This design was run with modified .lib files in place of the original ASAP7 PDK's. Gate delays, capacitances and power were changed (see the excerpt below), so these are not the results of the original ASAP7. The PDK's .lef, .gds and wire RC files are unchanged.

## src/rtl/uart_tx_arbiter.sv

```systemverilog
// rtl/uart_tx_arbiter.sv - round-robin arbiter feeding several channel FIFOs into one UART TX
//
// Purpose: picks the next non-empty channel FIFO after the one last served,
// pops one word from it, and hands that word to the UART transmitter. It waits
// in LOAD for tx_busy and gives up after TIMEOUT cycles.
//
// Ports:
//   clk          primary clock, rising edge
//   reset_n      asynchronous reset, active low
//   fifo_empty   per-channel empty flag (1 = no data)
//   fifo_data    per-channel read data, channel k at [k*WIDTH +: WIDTH]
//   read_fifo_n  per-channel read strobe, active low, one cycle
//   tx_busy      UART TX shifting a word
//   ld_tx_data   load request to UART TX
//   tx_data      word presented to UART TX
//   tx_channel   channel currently granted
//   timeout_err  one-cycle pulse when LOAD gave up without tx_busy
module uart_tx_arbiter #(
  parameter int NUM_CH  = 4,
  parameter int WIDTH   = 8,
  parameter int TIMEOUT = 63
) (
  input  logic                      clk,
  input  logic                      reset_n,
  input  logic [NUM_CH-1:0]         fifo_empty,
  input  logic [NUM_CH*WIDTH-1:0]   fifo_data,
  output logic [NUM_CH-1:0]         read_fifo_n,
  input  logic                      tx_busy,
  output logic                      ld_tx_data,
  output logic [WIDTH-1:0]          tx_data,
  output logic [$clog2(NUM_CH)-1:0] tx_channel,
  output logic                      timeout_err
);

  localparam int CW = $clog2(NUM_CH);
  localparam int TW = $clog2(TIMEOUT + 1);
  localparam logic [TW-1:0] TMAX    = TW'(TIMEOUT);
  localparam logic [CW-1:0] LAST_CH = CW'(NUM_CH - 1);

  typedef enum logic [2:0] {IDLE, ARB, READ, WAIT, LOAD} state_t;

  state_t            state, state_d;
  logic [CW-1:0]     last_grant, last_d;
  logic [CW-1:0]     grant_d;
  logic [NUM_CH-1:0] rd_d;
  logic              ld_d;
  logic [WIDTH-1:0]  data_d;
  logic [TW-1:0]     cnt, cnt_d;
  logic              terr_d;

  logic [CW-1:0]     pick;
  logic              pick_valid;
  logic [CW-1:0]     idx_c;
  int                idx;

  logic [WIDTH-1:0]  ch_data [NUM_CH];

  for (genvar k = 0; k < NUM_CH; k++) begin : g_unpack
    assign ch_data[k] = fifo_data[k*WIDTH +: WIDTH];
  end

  // Round-robin search: first non-empty channel starting at last_grant+1,
  // wrapping; last_grant itself is checked last.
  always_comb begin
    pick       = last_grant;
    pick_valid = 1'b0;
    idx        = 0;
    idx_c      = '0;
    for (int i = 1; i <= NUM_CH; i++) begin
      idx   = (int'(last_grant) + i) % NUM_CH;
      idx_c = CW'(idx);
      if (!pick_valid && !fifo_empty[idx_c]) begin
        pick       = idx_c;
        pick_valid = 1'b1;
      end
    end
  end

  // Next-state and next-output logic; every output is registered below.
  always_comb begin
    state_d = state;
    grant_d = tx_channel;
    last_d  = last_grant;
    rd_d    = '1;
    ld_d    = 1'b0;
    data_d  = tx_data;
    cnt_d   = cnt;
    terr_d  = 1'b0;
    case (state)
      IDLE: begin
        if (!tx_busy) state_d = ARB;
      end
      ARB: begin
        if (pick_valid) begin
          state_d = READ;
          grant_d = pick;
          rd_d    = ~(NUM_CH'(1) << pick);
        end
      end
      READ: begin
        state_d = WAIT;
      end
      WAIT: begin
        // The FIFO presents the popped word one cycle after the strobe.
        state_d = LOAD;
        data_d  = ch_data[tx_channel];
        ld_d    = 1'b1;
        cnt_d   = '0;
      end
      LOAD: begin
        if (tx_busy || cnt == TMAX) begin
          state_d = IDLE;
          last_d  = tx_channel;
          // A simultaneous tx_busy makes the exit a normal one.
          terr_d  = !tx_busy;
        end else begin
          ld_d  = 1'b1;
          cnt_d = cnt + TW'(1);
        end
      end
      default: state_d = IDLE;
    endcase
  end

  always_ff @(posedge clk or negedge reset_n) begin
    if (!reset_n) begin
      state       <= IDLE;
      read_fifo_n <= '1;
      ld_tx_data  <= 1'b0;
      tx_data     <= '0;
      tx_channel  <= '0;
      timeout_err <= 1'b0;
      cnt         <= '0;
      last_grant  <= LAST_CH;
    end else begin
      state       <= state_d;
      read_fifo_n <= rd_d;
      ld_tx_data  <= ld_d;
      tx_data     <= data_d;
      tx_channel  <= grant_d;
      timeout_err <= terr_d;
      cnt         <= cnt_d;
      last_grant  <= last_d;
    end
  end

endmodule

```

## config.mk

```make
export PLATFORM = asap7
export DESIGN_NAME = uart_tx_arbiter
export DESIGN_NICKNAME = d
export VERILOG_FILES = /design/src/rtl/uart_tx_arbiter.sv
export SDC_FILE = /design/constraint.sdc
export NUM_CORES = 1
export LEC_CHECK = 0
export BUFFER_PORTS_ARGS = -buffer_cell BUFx4_ASAP7_75t_R
export CORE_MARGIN = 1
export CORE_UTILIZATION = 57
export CORNER = TC
export DETAILED_ROUTE_END_ITERATION = 8
export PLACE_DENSITY = 0.94
export SLEW_MARGIN = 20
export SYNTH_ARGS = -nofsm -noshare
export SYNTH_HDL_FRONTEND = slang
export SYNTH_SLANG_ARGS = --single-unit
export TC_NLDM_LIB_FILES = /design/modified/asap7sc7p5t_AO_RVT_TT_nldm_211120.lib /design/modified/asap7sc7p5t_INVBUF_RVT_TT_nldm_220122.lib /design/modified/asap7sc7p5t_OA_RVT_TT_nldm_211120.lib /design/modified/asap7sc7p5t_SIMPLE_RVT_TT_nldm_211120.lib /design/modified/asap7sc7p5t_SEQ_RVT_TT_nldm_220123.lib
```

## constraint.sdc

```tcl
# times in ps, capacitances in fF
create_clock -name clk -period 390 [get_ports clk]
set_input_delay 58.5 -clock clk [delete_from_list [all_inputs] [get_ports clk]]
set_output_delay 58.5 -clock clk [all_outputs]
set_load 0.5 [all_outputs]
```

## asap7_excerpts/config.mk

```make
# Some lines of asap7/config.mk
# The design's config.mk overrides what is set with ?=.
export DONT_USE_CELLS          = *x1p*_ASAP7* *xp*_ASAP7*
export DONT_USE_CELLS          += SDF* ICG*
export MIN_ROUTING_LAYER       ?= M2
export MIN_CLK_ROUTING_LAYER   ?= M4
export MAX_ROUTING_LAYER       ?= M7
```

## asap7_excerpts/tech.lef

```lef
# Some lines of asap7/lef/asap7_tech_1x_201209.lef
LAYER M1
  TYPE ROUTING ;
  DIRECTION VERTICAL ;
  PITCH 0.036 ;
  WIDTH 0.018 ;
END M1
LAYER M2
  TYPE ROUTING ;
  DIRECTION HORIZONTAL ;
  WIDTH 0.018 ;
  PITCH 0.045 0.036 ;
END M2
LAYER M3
  TYPE ROUTING ;
  DIRECTION VERTICAL ;
  PITCH 0.036 ;
  WIDTH 0.018 ;
END M3
LAYER M4
  TYPE ROUTING ;
  DIRECTION HORIZONTAL ;
  PITCH 0.048 ;
  WIDTH 0.024 ;
END M4
LAYER M5
  TYPE ROUTING ;
  DIRECTION VERTICAL ;
  PITCH 0.048 ;
  WIDTH 0.024 ;
END M5
LAYER M6
  TYPE ROUTING ;
  DIRECTION HORIZONTAL ;
  PITCH 0.064 ;
  WIDTH 0.032 ;
END M6
LAYER M7
  TYPE ROUTING ;
  DIRECTION VERTICAL ;
  PITCH 0.064 ;
  WIDTH 0.032 ;
  TYPE ROUTING ;
  DIRECTION VERTICAL ;
END M7
# Some lines of asap7/lef/asap7sc7p5t_28_R_1x_220121a.lef
SITE asap7sc7p5t
  CLASS CORE ;
  SIZE 0.054 BY 0.270 ;
END asap7sc7p5t
```

## asap7_excerpts/setRC.tcl

```tcl
# Some lines of asap7/setRC.tcl
# kohm/um and fF/um, for estimates until the routed wires are extracted.
set_layer_rc -layer M2 -resistance 4.62311E-02 -capacitance 1.84542E-01
set_layer_rc -layer M3 -resistance 3.63251E-02 -capacitance 1.53955E-01
set_layer_rc -layer M4 -resistance 2.03083E-02 -capacitance 1.89434E-01
set_layer_rc -layer M5 -resistance 1.93005E-02 -capacitance 1.71593E-01
set_layer_rc -layer M6 -resistance 1.18619E-02 -capacitance 1.76146E-01
set_layer_rc -layer M7 -resistance 1.25311E-02 -capacitance 1.47030E-01
set_wire_rc -signal -resistance 3.23151E-02 -capacitance 1.73323E-01
set_wire_rc -clock -resistance 5.13971E-02 -capacitance 1.44549E-01
```

## asap7_excerpts/modified/cells.lib

```liberty
/* modified .lib: these are not the original PDK's values */
/* Excerpt of the modified library that the flow read. It holds, for a selection of cell families,
   the type with the most instances after synthesis (run 1). It also covers part of the worst setup
   path after layout (run 1). Delay tables are given for some arcs of that path, cut to the rows and
   columns near its slews and loads. Further tables are examples, with their first few index points
   only. Units and nominal conditions, the same in each file, are given once. Everything else is
   left out. */
/* /design/modified/asap7sc7p5t_AO_RVT_TT_nldm_211120.lib (modified) */
library (asap7sc7p5t_AO_RVT_TT_nldm_211120) {
  delay_model : table_lookup;
  capacitive_load_unit (1,ff);
  leakage_power_unit : "1pW";
  time_unit : "1ps";
  voltage_unit : "1V";
  input_threshold_pct_fall : 50;
  input_threshold_pct_rise : 50;
  nom_voltage : 0.7;
  output_threshold_pct_fall : 50;
  output_threshold_pct_rise : 50;
  slew_lower_threshold_pct_fall : 10;
  slew_lower_threshold_pct_rise : 10;
  slew_upper_threshold_pct_fall : 90;
  slew_upper_threshold_pct_rise : 90;
  lu_table_template (delay_template_7x7_x1) {
    variable_1 : input_net_transition;
    variable_2 : total_output_net_capacitance;
  }
  power_lut_template (power_template_7x7_x1) {
    variable_1 : input_transition_time;
    variable_2 : total_output_net_capacitance;
  }
  cell (AO21x1_ASAP7_75t_R) {
    area : 0.08748;
    leakage_power () {
      value : 76.4398;
    }
    pin (Y) {
      direction : output;
      function : "(A1 * A2) + (B)";
      timing () {
        related_pin : "A1";
        timing_sense : positive_unate;
        timing_type : combinational;
        cell_rise (delay_template_7x7_x1) {
          index_1 ("5, 10, 20");
          index_2 ("0.72, 1.44");
          values ( \
            "13.9677, 16.7091", \
            "14.8958, 17.6359", \
            "16.6006, 19.3436" \
          );
        }
      }
      internal_power () {
        related_pin : "B";
        when : "(!A1 * !A2)";
        rise_power (power_template_7x7_x1) {
          index_1 ("5, 10, 20");
          index_2 ("0.72, 1.44, 2.88");
          values ( \
            "0.183951, 0.191329, 0.19737", \
            "0.17638, 0.183341, 0.189604", \
            "0.168962, 0.174829, 0.182732" \
          );
        }
      }
    }
    pin (A1) {
      direction : input;
      capacitance : 0.494862;
      rise_capacitance : 0.494862;
      fall_capacitance : 0.487256;
    }
    pin (A2) {
      direction : input;
      capacitance : 0.507318;
      rise_capacitance : 0.507318;
      fall_capacitance : 0.506953;
    }
    pin (B) {
      direction : input;
      capacitance : 0.507956;
      rise_capacitance : 0.502414;
      fall_capacitance : 0.507956;
    }
  }
}
/* /design/modified/asap7sc7p5t_INVBUF_RVT_TT_nldm_220122.lib (modified) */
library (asap7sc7p5t_INVBUF_RVT_TT_nldm_211120) {
  lu_table_template (delay_template_7x7_x1) {
    variable_1 : input_net_transition;
    variable_2 : total_output_net_capacitance;
  }
  cell (BUFx2_ASAP7_75t_R) {
    area : 0.0729;
    leakage_power () {
      value : 102.319;
    }
    pin (Y) {
      direction : output;
      function : "A";
    }
    pin (A) {
      direction : input;
      capacitance : 0.550307;
      rise_capacitance : 0.550307;
      fall_capacitance : 0.550257;
    }
  }
  cell (BUFx4_ASAP7_75t_R) {
    area : 0.10206;
    pin (Y) {
      direction : output;
      function : "A";
      timing () {
        related_pin : "A";
        timing_sense : positive_unate;
        timing_type : combinational;
        cell_fall (delay_template_7x7_x1) {
          index_1 ("40, 80");
          index_2 ("2.88, 5.76");
          values ( \
            "22.9578, 25.1014", \
            "30.0722, 32.3495" \
          );
        }
      }
    }
    pin (A) {
      direction : input;
      capacitance : 0.554914;
      rise_capacitance : 0.554914;
      fall_capacitance : 0.554752;
    }
  }
  cell (INVx1_ASAP7_75t_R) {
    area : 0.04374;
    leakage_power () {
      value : 25.0678;
    }
    pin (Y) {
      direction : output;
      function : "!A";
    }
    pin (A) {
      direction : input;
      capacitance : 0.644725;
      rise_capacitance : 0.644725;
      fall_capacitance : 0.644433;
    }
  }
  cell (INVx2_ASAP7_75t_R) {
    area : 0.05832;
    pin (Y) {
      direction : output;
      function : "!A";
      timing () {
        related_pin : "A";
        timing_sense : negative_unate;
        timing_type : combinational;
        cell_fall (delay_template_7x7_x1) {
          index_1 ("40, 80");
          index_2 ("5.76, 11.52, 23.04");
          values ( \
            "20.8391, 29.8963, 45.9175", \
            "28.0708, 40.2222, 58.3963" \
          );
        }
      }
    }
    pin (A) {
      direction : input;
      capacitance : 1.24052;
      rise_capacitance : 1.24052;
      fall_capacitance : 1.23927;
    }
  }
}
/* /design/modified/asap7sc7p5t_OA_RVT_TT_nldm_211120.lib (modified) */
library (asap7sc7p5t_OA_RVT_TT_nldm_211120) {
  lu_table_template (delay_template_7x7_x1) {
    variable_1 : input_net_transition;
    variable_2 : total_output_net_capacitance;
  }
  cell (OA211x2_ASAP7_75t_R) {
    area : 0.11664;
    leakage_power () {
      value : 76.0541;
    }
    pin (Y) {
      direction : output;
      function : "(A1 * B * C) + (A2 * B * C)";
      timing () {
        related_pin : "A1";
        timing_sense : positive_unate;
        timing_type : combinational;
        cell_rise (delay_template_7x7_x1) {
          index_1 ("5, 10");
          index_2 ("1.44, 2.88");
          values ( \
            "21.3603, 24.7597", \
            "22.5044, 25.9081" \
          );
        }
      }
    }
    pin (A1) {
      direction : input;
      capacitance : 0.42464;
      rise_capacitance : 0.420317;
      fall_capacitance : 0.42464;
    }
    pin (A2) {
      direction : input;
      capacitance : 0.44971;
      rise_capacitance : 0.449486;
      fall_capacitance : 0.44971;
    }
    pin (B) {
      direction : input;
      capacitance : 0.342616;
      rise_capacitance : 0.342616;
      fall_capacitance : 0.337168;
    }
    pin (C) {
      direction : input;
      capacitance : 0.351875;
      rise_capacitance : 0.351875;
      fall_capacitance : 0.344395;
    }
  }
}
/* /design/modified/asap7sc7p5t_SIMPLE_RVT_TT_nldm_211120.lib (modified) */
library (asap7sc7p5t_SIMPLE_RVT_TT_nldm_211120) {
  lu_table_template (delay_template_7x7_x1) {
    variable_1 : input_net_transition;
    variable_2 : total_output_net_capacitance;
  }
  power_lut_template (power_template_7x7_x1) {
    variable_1 : input_transition_time;
    variable_2 : total_output_net_capacitance;
  }
  cell (AND2x2_ASAP7_75t_R) {
    area : 0.08748;
    leakage_power () {
      value : 113.837;
    }
    pin (Y) {
      direction : output;
      function : "(A * B)";
      timing () {
        related_pin : "A";
        timing_sense : positive_unate;
        timing_type : combinational;
        cell_rise (delay_template_7x7_x1) {
          index_1 ("5, 10");
          index_2 ("1.44, 2.88, 5.76");
          values ( \
            "14.3238, 16.9651, 21.5541", \
            "15.2166, 17.85, 22.4566" \
          );
        }
      }
      internal_power () {
        related_pin : "B";
        rise_power (power_template_7x7_x1) {
          index_1 ("5, 10");
          index_2 ("1.44, 2.88");
          values ( \
            "0.273151, 0.285517", \
            "0.267875, 0.280106" \
          );
        }
      }
    }
    pin (A) {
      direction : input;
      capacitance : 0.439827;
      rise_capacitance : 0.439827;
      fall_capacitance : 0.427794;
    }
    pin (B) {
      direction : input;
      capacitance : 0.478953;
      rise_capacitance : 0.478683;
      fall_capacitance : 0.478953;
    }
  }
  cell (NAND2x1_ASAP7_75t_R) {
    area : 0.08748;
    leakage_power () {
      value : 78.4625;
    }
    pin (Y) {
      direction : output;
      function : "(!A) + (!B)";
      timing () {
        related_pin : "A";
        timing_sense : negative_unate;
        timing_type : combinational;
        cell_rise (delay_template_7x7_x1) {
          index_1 ("5, 10");
          index_2 ("0.72, 1.44");
          values ( \
            "6.84889, 8.80526", \
            "7.98105, 10.0016" \
          );
        }
      }
    }
    pin (A) {
      direction : input;
      capacitance : 0.792146;
      rise_capacitance : 0.792146;
      fall_capacitance : 0.763177;
    }
    pin (B) {
      direction : input;
      capacitance : 0.792265;
      rise_capacitance : 0.791074;
      fall_capacitance : 0.792265;
    }
  }
  cell (NOR2x1_ASAP7_75t_R) {
    area : 0.08748;
    leakage_power () {
      value : 49.2377;
    }
    pin (Y) {
      direction : output;
      function : "(!A * !B)";
      timing () {
        related_pin : "A";
        timing_sense : negative_unate;
        timing_type : combinational;
        cell_rise (delay_template_7x7_x1) {
          index_1 ("5, 10, 20");
          index_2 ("0.72, 1.44, 2.88");
          values ( \
            "5.69764, 7.42002, 10.8131", \
            "6.6207, 8.35668, 11.7674", \
            "8.08626, 10.018, 13.447" \
          );
        }
      }
    }
    pin (A) {
      direction : input;
      capacitance : 0.971319;
      rise_capacitance : 0.934831;
      fall_capacitance : 0.971319;
    }
    pin (B) {
      direction : input;
      capacitance : 0.986665;
      rise_capacitance : 0.986665;
      fall_capacitance : 0.984269;
    }
  }
  cell (OR4x1_ASAP7_75t_R) {
    area : 0.10206;
    leakage_power () {
      value : 55.0727;
    }
    pin (Y) {
      direction : output;
      function : "(A) + (B) + (C) + (D)";
      timing () {
        related_pin : "A";
        timing_sense : positive_unate;
        timing_type : combinational;
        cell_rise (delay_template_7x7_x1) {
          index_1 ("5, 10");
          index_2 ("0.72, 1.44, 2.88");
          values ( \
            "11.472, 14.0779, 19.0274", \
            "12.9127, 15.5062, 20.4604" \
          );
        }
      }
    }
    pin (A) {
      direction : input;
      capacitance : 0.524634;
      rise_capacitance : 0.524634;
      fall_capacitance : 0.521398;
    }
    pin (B) {
      direction : input;
      capacitance : 0.485632;
      rise_capacitance : 0.476145;
      fall_capacitance : 0.485632;
    }
    pin (C) {
      direction : input;
      capacitance : 0.482044;
      rise_capacitance : 0.472586;
      fall_capacitance : 0.482044;
    }
    pin (D) {
      direction : input;
      capacitance : 0.499164;
      rise_capacitance : 0.488217;
      fall_capacitance : 0.499164;
    }
  }
  cell (TIEHIx1_ASAP7_75t_R) {
    area : 0.04374;
    leakage_power () {
      value : 0.605015;
    }
    pin (H) {
      direction : output;
      function : "1";
    }
  }
}
/* /design/modified/asap7sc7p5t_SEQ_RVT_TT_nldm_220123.lib (modified) */
library (asap7sc7p5t_SEQ_RVT_TT_nldm_220123) {
  lu_table_template (delay_template_7x7) {
    variable_1 : input_net_transition;
    variable_2 : total_output_net_capacitance;
  }
  power_lut_template (passive_power_template_7x1) {
    variable_1 : input_transition_time;
  }
  cell (DFFASRHQNx1_ASAP7_75t_R) {
    area : 0.37908;
    leakage_power () {
      value : 158.705;
    }
    pin (QN) {
      direction : output;
      function : "IQN";
      timing () {
        related_pin : "CLK";
        timing_sense : non_unate;
        timing_type : rising_edge;
        cell_rise (delay_template_7x7) {
          index_1 ("20, 40");
          index_2 ("11.52, 23.04, 46.08");
          values ( \
            "64.0126, 91.0624, 144.951", \
            "67.2895, 94.4319, 148.141" \
          );
        }
      }
    }
    pin (CLK) {
      direction : input;
      capacitance : 0.449012;
      rise_capacitance : 0.449012;
      fall_capacitance : 0.447263;
      internal_power () {
        when : "(!D * !RESETN * !SETN * !QN)";
        rise_power (passive_power_template_7x1) {
          index_1 ("5, 10");
          values ( \
            "0.328427, 0.324853" \
          );
        }
      }
    }
    pin (D) {
      direction : input;
      capacitance : 0.544829;
      rise_capacitance : 0.544829;
      fall_capacitance : 0.541992;
    }
    pin (RESETN) {
      direction : input;
      capacitance : 0.717596;
      rise_capacitance : 0.717596;
      fall_capacitance : 0.715204;
    }
    pin (SETN) {
      direction : input;
      capacitance : 1.04707;
      rise_capacitance : 1.04492;
      fall_capacitance : 1.04707;
    }
    ff (IQN,IQNN) {
      clear : "!SETN";
      clocked_on : "CLK";
      next_state : "!D";
      preset : "!RESETN";
    }
  }
}
```

The following results are with the modified .lib, not the original.
[The excerpt's cells in the synthesized netlist (run 1)]
Cells by type
  INVx1: number 30, area of all instances 1.312 um2
  DFFASRHQNx1: number 27, area of all instances 10.235 um2
  AO21x1: number 20, area of all instances 1.750 um2
  AND2x2: number 19, area of all instances 1.662 um2
  OA211x2: number 10, area of all instances 1.166 um2
  BUFx2: number 7, area of all instances 0.510 um2
  NAND2x1: number 4, area of all instances 0.350 um2
  NOR2x1: number 4, area of all instances 0.350 um2
  OR4x1: number 3, area of all instances 0.306 um2
  INVx2: number 2, area of all instances 0.117 um2
  TIEHIx1: number 1, area of all instances 0.044 um2
  other types (18): number 47, area of all instances 6.357 um2
  total: number 174, area of all instances 24.159 um2

[Cell delays on the worst setup path of the routed design (run 1)]
Extracted parasitics: loads include the wires, and delays are computed at the effective capacitance, not at the whole load.
Start of the path
  path kind: register -> output
  clock arrival at the launching flip-flop: 30.8 ps
Arcs
  DFFASRHQNx1: arc CLK to QN, edges rise to rise, wire delay to the input 0.0 ps, input transition 28.9 ps, fanout 19, load 12.49 fF, arc delay 67.2 ps
  INVx2: arc A to Y, edges rise to fall, wire delay to the input 1.2 ps, input transition 73.2 ps, fanout 17, load 12.89 fF, arc delay 39.8 ps
  BUFx4: arc A to Y, edges fall to fall, wire delay to the input 1.6 ps, input transition 52.0 ps, fanout 1, load 0.73 fF, arc delay 23.4 ps
End of the path
  arrival time: 164.0 ps
  data required time: 331.5 ps
  slack: 167.5 ps

The following results are with the modified .lib, not the original.
==> qor.txt, run 1 <==
max-slew violations - 0
port buffer count - 54
total clock sinks - 27
DP Cell Count - 290
setup TNS - 0 ps
Post-Syn Area - 24.2 um^2
clock skew - 3.10 ps
site row count - 23
DRC viols - 0
vias in the first global route - 1802
GR Overflow Total - 0
sequential share of power - 33.0%
critical path peak fanout - 19
routed len/inst - 1.64 um
TritonCTS clock tree - built
Worst-path clk slew - 29 ps
TritonCTS Buffers - 3
Logic pwr share - 53.1%
reg2reg end - tx_data[5]$_DFFE_PN0P_
area grow syn2layout - 32.0%
Tot Pwr - 0.512 mW
core area - 40.2 um^2
Root Buffer - BUFx2
Tot GR Track Use - 8.96%
H-tree Lvls - 1
Worst Setup SP - tx_channel[0]$_DFFE_PN0P_
via count - 1831
WP buf/inv - 2
WS Path Type - reg2out
Setup crit end kind - output port
VDD IR max - 6.04 mV
Placer Congestion - 0.510
Max Root-Sink Buffers - 2
Post-synth top cells - 30 x INVx1, 27 x DFFASRHQNx1, 20 x AO21x1, 19 x AND2x2, 10 x OA211x2
DRT iter0 DRCs - 42
Hold-fix buffers, CTS - 0
post-synth top area share - 42.4%
Synth Register Bits - 27
crit-path max cell delay - 67 ps
Worst-Skew Late Latency - 31 ps
status - complete, no violations
# IOs - 55
count leader, synth - INVx1
ys flop type - DFFASRHQNx1
final hold violations - 0
Pwr per Cell Area - 16100 nW/um^2
share of post-route cells with drive strength above 1 - 42.7%
RSZ-0062 raised after global routing - no
Psw - 0.140 mW
critical path startpoint category - flop
crit-path leading delay family - flip-flops
M3 Wirelength - 237 um
Cell Count, Final, Fillers Out - 294
first-pass GRT wire length - 786 um
# nets final - 288
Worst Setup EP - tx_channel[0]
Slowest cell on crit path - DFFASRHQNx1
Post-CTS Setup Repair Bufs - 0
Total Wirelength - 481 um
Post-Synthesis Cells - 174
Final ANT Viol Nets - 0
Slew HR - 77.1%
Tcrit/Tclk final - 57.0%
Syn Area/Cell - 0.139 um^2
worst slew pin tran - 73.2 ps
top layer reached by signal wires - M5
cell internal pwr - 0.373 mW
routed wl M4 - 47 um
cell taking the most area after synthesis - DFFASRHQNx1
Synth warnings - 1
cell breakdown of the critical path - INVx2 > BUFx4
synth unique cells - 29
DRT M2 WL - 152 um
First-pass DRT Iterations - 4
FMAX - 4490 MHz
Worst path depth - 2
Tmin final - 222 ps
ranking of synthesized cells by area - DFFASRHQNx1 42%, AO211x2 8.7%, AO21x1 7.2%
HPWL after detailed placement - 385 um
largest net degree at the start of global routing - 28
Antenna diodes - 0
DIE WIDTH - 8.51 um
Via density - 6.23
r2r setup slk - 203 ps
Max Cap Viol - 0
origin of the critical flop-to-flop path - tx_channel[0]$_DFFE_PN0P_
register area share after synthesis - 42.4%
die area - 72.4 um^2
ys async rst share - 100%
worst path required time - 332 ps
Leakage - 15.3 nW
critical path arrival - 164 ps
Worst Hold Class - in2async
Final Util - 79.2%
Starting Density - 60.0%
clock group share of total power - 13.9%
post-cts resize count - 0
worst reg2reg path depth - 4
Switching Fraction - 27.3%
final setup vio count - 0
Die Height - 8.51 um
## stage by stage
step / setup WS (ps) / area, um^2 / hold WS, ps
finish: 168 / 31.9 / 31.5
global route: 160 / 31.9 / 31.3
CTS: 169 / 31.9 / 31.7
detailed placement: 196 / 31.3 / 43.9
global placement: 200 / 31.3 / 43.5
floorplan: 220 / 25.3 / 41.7
## placed cells by master (no fill, tap or decap)
cell type / n
OA21x2: 6
AO211x2: 9
AND2x2: 19
AO21x1: 20
OR5x1: 1
OA31x2: 1
AOI21x1: 4
INVx1: 30
OA211x2: 10
AO32x1: 3
INVx2: 2
AND3x1: 6
AO221x1: 1
TIEHIx1: 27
OR4x1: 3
AO22x1: 2
BUFx16f: 1
OR2x2: 1
OR3x1: 3
AOI211x1: 1
NAND3x1: 1
OAI21x1: 2
BUFx2: 3
DFFASRHQNx1: 27
AND4x1: 2
BUFx4: 54
AOI22x1: 1
NAND2x1: 4
NOR2x1: 4
## logic make-up (layout without fill, tap and decap cells)
logic type	Yosys count	count (layout)	synth area share, %
other	1	27	0.181
DFF	27	27	42.4
buffers and inverters	42	90	9.23
and+or+nand+nor	44	44	16.7
AOI/OAI and AO/OA	60	60	31.6
## routing by layer
metal  up-vias  track usage [%]
M7           -                0
M6           0                0
M5           0             6.25
M4          35             1.67
M3         129             18.1
M2         953             18.1
M1         714                -
## power groups by stage
stage	Clock [mW]	Combinational (mW)	Sequential, mW
floorplan	0	0.221	0.156
global placement	0	0.269	0.171
detailed placement	0	0.272	0.172
CTS	0.0714	0.273	0.169
global route	0.0733	0.282	0.172
finish	0.0713	0.272	0.169
## worst register-to-register path, stage by stage, from the launching register on
cell	delay [ps]
DFFASRHQNx1	66
INVx2	43
AO211x2	35
OA211x2	21
AO21x1	13
## state kept, by name, summed over array words and instances (netlist names)
| signal | count |
|---|---|
| cnt | 6 |
| tx_data | 8 |
| last_grant | 2 |
| read_fifo_n | 4 |
| state | 3 |
| tx_channel | 2 |
| timeout_err | 1 |
| ld_tx_data | 1 |
## layout make-up
| type | instances | area [um^2] |
|---|---|---|
| Tie cell | 27 | 1.18 |
| Timing Repair Buffer | 54 | 5.51 |
| Multi-Input combinational cell | 104 | 11.6 |
| Fill cell | 215 | 8.35 |
| Inverter | 32 | 1.43 |
| Clock buffer | 4 | 0.539 |
| Tap cell | 46 | 1.34 |
| Sequential cell | 27 | 10.2 |
## worst min-delay path by stage
| stage | slack (ps) | end | startpoint | depth (start not counted) |
|---|---|---|---|---|
| after detailed placement | 44 | state[0]$_DFFE_PN0P_ | state[2]$_DFFE_PN0P_ | 1 |
| after floorplan | 42 | last_grant[0]$_DFFE_PN1P_ | last_grant[0]$_DFFE_PN1P_ | 1 |
| after global routing | 31 | tx_data[5]$_DFFE_PN0P_ | reset_n | 1 |
| after CTS | 32 | tx_data[5]$_DFFE_PN0P_ | reset_n | 1 |
| final | 31 | tx_data[5]$_DFFE_PN0P_ | reset_n | 1 |
| after global placement | 43 | last_grant[0]$_DFFE_PN1P_ | last_grant[0]$_DFFE_PN1P_ | 1 |
No activity file was read; power rests on OpenSTA's default activity.
==> run 2, diff against run 1 <==
--- a/config.mk
+++ b/config.mk
@@ -7,10 +7,10 @@
 export LEC_CHECK = 0
 export BUFFER_PORTS_ARGS = -buffer_cell BUFx4_ASAP7_75t_R
 export CORE_MARGIN = 1
-export CORE_UTILIZATION = 57
+export CORE_UTILIZATION = 53
 export CORNER = TC
 export DETAILED_ROUTE_END_ITERATION = 8
-export PLACE_DENSITY = 0.94
+export PLACE_DENSITY = 0.89
 export SLEW_MARGIN = 20
 export SYNTH_ARGS = -nofsm -noshare
 export SYNTH_HDL_FRONTEND = slang
==> constraint.sdc (replaced) <==
# times in ps, capacitances in fF
create_clock -name clk -period 210 [get_ports clk]
set_input_delay 31.5 -clock clk [delete_from_list [all_inputs] [get_ports clk]]
set_output_delay 31.5 -clock clk [all_outputs]
set_load 0.5 [all_outputs]
The following results are with the modified .lib, not the original.
==> qor.txt, run 2 (synthesized netlist as in run 1, its figures left out) <==
post-cts resize count - 0 (unchanged)
commonest non-fill, non-tap cell in the layout - BUFx4
vias in the first global route - 1817 (+0.83%)
Placer Congestion - 0.495 (-2.9%)
Via density - 6.18 (-0.85%)
Root Buffer - BUFx2
Worst Setup EP - tx_channel[1]$_DFFE_PN0P_
Worst Hold Class - in2async
worst path required time - 229 ps (-103 ps)
WP buf/inv - 1 (-1)
total clock sinks - 27 (unchanged)
TritonCTS clock tree - built
GRT M2 Usage - 16.4% (-1.7 points)
HPWL after detailed placement - 386 um (+0.29%)
# nets final - 289 (+0.35%)
final setup vio count - 0 (unchanged)
DRT iter0 DRCs - 37 (-12%)
largest net degree at the start of global routing - 28 (unchanged)
Psw - 0.258 mW (+84%)
status - complete, no violations
max-slew violations - 0 (unchanged)
Top Registers - tx_data: 8 flops, cnt: 6 flops, read_fifo_n: 4 flops
Logic pwr share - 56.3% (+3.2 points)
die area - 76.6 um^2 (+5.7%)
RSZ-0062 raised after global routing - no
Final Util - 73.6% (-5.7 points)
clock group share of total power - 11.3% (-2.6 points)
reg2reg end - tx_channel[1]$_DFFE_PN0P_
Antenna diodes - 0 (unchanged)
DRT M2 WL - 156 um (+2.6%)
H-tree Lvls - 1 (unchanged)
share of post-route cells with drive strength above 1 - 43.0% (+0.23 points)
Worst path depth - 4 (+2)
clock skew - 3.28 ps (+0.181 ps)
Starting Density - 55.7% (-4.4 points)
Worst-path clk slew - 26 ps (-3 ps)
routed wl M4 - 40 um (-15%)
origin of the critical flop-to-flop path - state[1]$_DFFE_PN0P_
cell internal pwr - 0.677 mW (+82%)
Max Root-Sink Buffers - 2 (unchanged)
Switching Fraction - 27.6% (+0.27 points)
VDD IR max - 7.65 mV (+27%)
Total Wirelength - 485 um (+0.83%)
final hold violations - 0 (unchanged)
commonest non-fill, non-tap cells in the layout - 54 x BUFx4, 30 x INVx1, 27 x DFFASRHQNx1, 27 x TIEHIx1, 20 x AO21x1
Max Cap Viol - 0 (unchanged)
DRC viols - 0 (unchanged)
TritonCTS Buffers - 3 (unchanged)
GR peak layer - M3
critical path peak fanout - 6 (-13)
Die Height - 8.75 um (+2.8%)
Worst-Skew Late Latency - 30 ps (about the same)
GR Util M4 - 1.77% (+0.10 points)
Worst Setup SP - state[1]$_DFFE_PN0P_
Tot GR Track Use - 8.23% (-0.73 points)
Tcrit/Tclk final - 80.2%
core area - 43.4 um^2 (+7.8%)
first-pass GRT wire length - 801 um (+1.9%)
largest register by flop count - tx_data
Post-CTS Setup Repair Bufs - 0 (unchanged)
Slowest cell on crit path - OR4x1
FMAX - 5940 MHz
Setup crit end kind - flop
setup TNS - 0 ps (unchanged)
Leakage - 15.2 nW (-0.49%)
via count - 1834 (+0.16%)
First-pass DRT Iterations - 3 (-1)
Pwr per Cell Area - 29300 nW/um^2 (+82%)
Final ANT Viol Nets - 0 (unchanged)
r2r setup slk - 42 ps (-161 ps)
critical path arrival - 187 ps (+23 ps)
WS Path Type - reg2reg
worst reg2reg path depth - 4 (unchanged)
cell breakdown of the critical path - INVx1 > OR4x1 > AOI211x1 > AO21x1
site row count - 24 (+4.3%)
worst slew pin tran - 55.1 ps (-18.1 ps)
crit-path max cell delay - 47 ps (-20 ps)
Tmin final - 168 ps
critical path startpoint category - flop
DIE WIDTH - 8.75 um (+2.8%)
area grow syn2layout - 32.1% (about the same)
GR Overflow Total - 0 (unchanged)
M3 Wirelength - 243 um (+2.5%)
Slew HR - 82.8% (+5.7 points)
sequential share of power - 32.3% (-0.7 points)
port buffer count - 54 (unchanged)
M3 Resource Use GR - 16.9% (-1.3 points)
max FFs per register - 8 (unchanged)
routed len/inst - 1.63 um (-0.19%)
# IOs - 55 (unchanged)
Hold-fix buffers, CTS - 0 (unchanged)
crit-path leading delay family - simple AND/OR/NAND/NOR gates
==> run 2: cell count changes in the layout (fill, tap and decap cells not counted), sizes merged <==
cell,delta
BUF,+1
==> run 2: how the worst min path moves through the flow <==
stage | startpoint | end | slack, ps | depth (start not counted)
floorplan | reset_n | last_grant[0]$_DFFE_PN1P_ | 16 | 0
global placement | reset_n | tx_data[4]$_DFFE_PN0P_ | 41 | 1
detailed placement | reset_n | tx_data[0]$_DFFE_PN0P_ | 41 | 1
CTS | reset_n | tx_data[0]$_DFFE_PN0P_ | 6 | 1
global route | reset_n | tx_data[0]$_DFFE_PN0P_ | 4 | 1
finish | reset_n | tx_data[0]$_DFFE_PN0P_ | 6 | 1
==> run 2: per-stage QoR <==
| stage | setup slack, ps | total power [mW] | hold WS (ps) | instances | area [um^2] |
|---|---|---|---|---|---|
| floorplan | 46.0 | 0.700 | 15.8 | 200 | 25.3 |
| global placement | 46.2 | 0.827 | 41.1 | 293 | 31.5 |
| detailed placement | 43.1 | 0.834 | 40.8 | 293 | 31.5 |
| CTS | 41.4 | 0.938 | 5.70 | 297 | 31.9 |
| global route | 32.9 | 0.966 | 4.08 | 297 | 31.9 |
| finish | 41.6 | 0.934 | 5.66 | 297 | 31.9 |
==> run 2: power groups by stage <==
stage	logic, mW	registers (mW)	clock network, mW
after detailed placement	0.526	0.308	0
final	0.527	0.302	0.106
after floorplan	0.410	0.290	0
after CTS	0.529	0.302	0.106
after global routing	0.549	0.306	0.111
after global placement	0.520	0.306	0
==> run 2: metal layers <==
metal  share of wire [%]  vias up
M1                     -      716
M2                    32      953
M3                    50      128
M4                   8.2       37
M5                   9.1        0
M6                     0        0
M7                     0        -
==> run 2: area by class of cell <==
type,count,area (um^2)
Clock buffer,4,0.423
Timing Repair Buffer,55,5.60
Inverter,32,1.43
Sequential cell,27,10.2
Tie cell,27,1.18
Fill cell,216,11.5
Tap cell,48,1.40
Multi-Input combinational cell,104,11.6
==> run 3, diff against run 2 <==
--- a/config.mk
+++ b/config.mk
@@ -7,10 +7,10 @@
 export LEC_CHECK = 0
 export BUFFER_PORTS_ARGS = -buffer_cell BUFx4_ASAP7_75t_R
 export CORE_MARGIN = 1
-export CORE_UTILIZATION = 53
+export CORE_UTILIZATION = 48
 export CORNER = TC
 export DETAILED_ROUTE_END_ITERATION = 8
-export PLACE_DENSITY = 0.89
+export PLACE_DENSITY = 0.85
 export SLEW_MARGIN = 20
 export SYNTH_ARGS = -nofsm -noshare
 export SYNTH_HDL_FRONTEND = slang
==> constraint.sdc (replaced) <==
# times in ps, capacitances in fF
create_clock -name clk -period 140 [get_ports clk]
set_input_delay 21 -clock clk [delete_from_list [all_inputs] [get_ports clk]]
set_output_delay 21 -clock clk [all_outputs]
set_load 0.5 [all_outputs]
The following results are with the modified .lib, not the original.
==> qor.txt, run 3 (synthesized netlist as in run 1, its figures left out) <==
status - finished with violations
violated checks - negative setup slack
max-slew violations - 0 (unchanged)
r2r setup slk - -12 ps (-54 ps)
largest register by flop count - tx_data
site row count - 25 (+4.2%)
Pwr per Cell Area - 47500 nW/um^2 (+62%)
cell breakdown of the critical path - OR5x1 > NOR2x1 > OA21x2 > AO221x1
Slew HR - 84.0% (+1.2 points)
WP buf/inv - 0 (-1)
vias in the first global route - 1979 (+8.9%)
reg2reg end - cnt[1]$_DFFE_PN0P_
crit-path max cell delay - 48 ps (about the same)
DRC viols - 0 (unchanged)
first-pass GRT wire length - 847 um (+5.7%)
Starting Density - 51.0% (-4.7 points)
Root Buffer - BUFx2
DRT iter0 DRCs - 33 (-11%)
Worst-Skew Late Latency - 29 ps (about the same)
critical path startpoint category - flop
DIE WIDTH - 9.09 um (+3.9%)
Top Registers - tx_data: 8 flops, cnt: 6 flops, read_fifo_n: 4 flops
die area - 82.7 um^2 (+8.0%)
final worst slack - -12.3 ps (-53.9 ps)
# IOs - 55 (unchanged)
worst slew pin tran - 51.2 ps (-3.92 ps)
commonest non-fill, non-tap cells in the layout - 54 x BUFx4, 32 x BUFx3, 27 x DFFASRHQNx1, 27 x TIEHIx1, 26 x INVx1
largest net degree at the start of global routing - 28 (unchanged)
Via density - 6.19 (+0.16%)
Worst path depth - 4 (unchanged)
area grow syn2layout - 48.0%
origin of the critical flop-to-flop path - cnt[1]$_DFFE_PN0P_
routed len/inst - 1.64 um (+0.36%)
fillers - 227 (+5.1%)
Die Height - 9.09 um (+3.9%)
Final ANT Viol Nets - 0 (unchanged)
total clock sinks - 27 (unchanged)
pre-CTS setup slack - -10.1 ps (-53.2 ps)
RSZ-0062 raised after global routing - yes
TritonCTS clock tree - built
worst path required time - 161 ps (-67 ps)
First-pass DRT Iterations - 4 (+1)
H-tree Lvls - 1 (unchanged)
clock skew - 3.35 ps (+0.0653 ps)
TritonCTS Buffers - 3 (unchanged)
Leakage - 19.9 nW (+30%)
HPWL after detailed placement - 400 um (+3.6%)
final hold violations - 0 (unchanged)
Design Area, Final - 35.8 um^2 (+12%)
worst reg2reg path depth - 4 (unchanged)
max FFs per register - 8 (unchanged)
Tot GR Track Use - 8.26% (+0.036 points)
Antenna diodes - 0 (unchanged)
Placer Congestion - 0.522 (+5.4%)
Tmin final - 152 ps (-16.1 ps)
Worst-path clk slew - 25 ps (-2 ps)
Total Wirelength - 549 um (+13%)
crit-path leading delay family - simple AND/OR/NAND/NOR gates
final setup vio count - 12 (+12)
Slowest cell on crit path - OR5x1
GR Overflow Total - 0 (unchanged)
# nets final - 325 (+12%)
via count - 2072 (+13%)
VDD IR max - 10.6 mV (+39%)
port buffer count - 54 (unchanged)
Max Root-Sink Buffers - 2 (unchanged)
critical path arrival - 174 ps (-13 ps)
Tot Pwr - 1.70 mW (+82%)
commonest non-fill, non-tap cell in the layout - BUFx4
Tcrit/Tclk final - 109% (+29 points)
FMAX - 6560 MHz (+11%)
Max Cap Viol - 0 (unchanged)
Worst Hold Class - in2async
Area after DPL - 34.0 um^2 (+7.8%)
WS Path Type - reg2reg
critical path peak fanout - 7 (+1)
DP Cell Count - 321 (+9.6%)
Setup crit end kind - flop
Cell Count, Final, Fillers Out - 335 (+13%)
core area - 47.4 um^2 (+9.2%)
share of post-route cells with drive strength above 1 - 52.6% (+9.7 points)
==> run 3: cell types whose count changed in the layout (fill, tap and decap cells not counted), moves of 2 or more <==
| cell | change |
|---|---|
| AND2x2 | -8 |
| AND2x4 | +8 |
| AO22x1 | -2 |
| AO22x2 | +2 |
| BUFx2 | +2 |
| BUFx3 | +31 |
| BUFx6f | +3 |
| INVx1 | -4 |
| INVx2 | +4 |
==> run 3: repair_timing <==
| action | in CTS | in global routing |
|---|---|---|
| setup buffers | 5 | 1 |
| gates cloned | 3 | 0 |
| resized for setup | 5 | 15 |
| endpoints found under the setup margin | 13 | 20 |
| endpoints found under the hold margin | 21 | 0 |
| pin swaps | 4 | 23 |
| hold buffers | 1 | 0 |
==> run 3: layout make-up <==
| class | instances | area [um^2] | area share [%] |
|---|---|---|---|
| sequential | 27 | 10.2 | 28.6 |
| clock buffer | 4 | 0.292 | 0.816 |
| tap | 50 | 1.46 | 4.08 |
| timing repair buffer | 91 | 8.94 | 25.0 |
| inverter | 32 | 1.49 | 4.16 |
| multi-input combinational | 104 | 12.2 | 34.0 |
| tie | 27 | 1.18 | 3.30 |
==> run 3: stage by stage <==
step           TNS, ps  hold slack [ps]  utilization, %
5_1_grt          -94.4             3.95            75.4
4_1_cts          -39.3             4.74            74.0
2_1_floorplan    -98.5             5.27               -
3_3_place_gp     -17.1             30.2            71.7
6_report         -61.3             2.46            75.4
3_5_place_dp     -37.5             30.7            71.7
==> run 3: power breakdown <==
group | switching [mW] | internal [mW]
sequential | 0.0413 | 0.386
clock | 0.0640 | 0.0526
combinational | 0.336 | 0.818
total | 0.441 | 1.26
==> run 3: worst max-delay path by stage <==
stage / start / endpoint / slack [ps]
2_1_floorplan: cnt[1]$_DFFE_PN0P_ / cnt[1]$_DFFE_PN0P_ / -22
3_3_place_gp: cnt[1]$_DFFE_PN0P_ / cnt[1]$_DFFE_PN0P_ / -6
3_5_place_dp: cnt[1]$_DFFE_PN0P_ / cnt[1]$_DFFE_PN0P_ / -10
4_1_cts: cnt[0]$_DFFE_PN0P_ / cnt[1]$_DFFE_PN0P_ / -11
5_1_grt: cnt[1]$_DFFE_PN0P_ / cnt[1]$_DFFE_PN0P_ / -14
6_report: cnt[1]$_DFFE_PN0P_ / cnt[1]$_DFFE_PN0P_ / -12
==> run 3: per-layer routing <==
| layer | vias up | share of wire (%) | wire length [um] | GRT usage, % |
|---|---|---|---|---|
| M7 | - | 0 | 0 | 0 |
| M6 | 0 | 0 | 0 | 0 |
| M5 | 0 | 5.1 | 28 | 3.30 |
| M4 | 28 | 13 | 70 | 2.33 |
| M3 | 142 | 49 | 270 | 17.3 |
| M2 | 1114 | 33 | 181 | 17.2 |
| M1 | 788 | - | - | - |
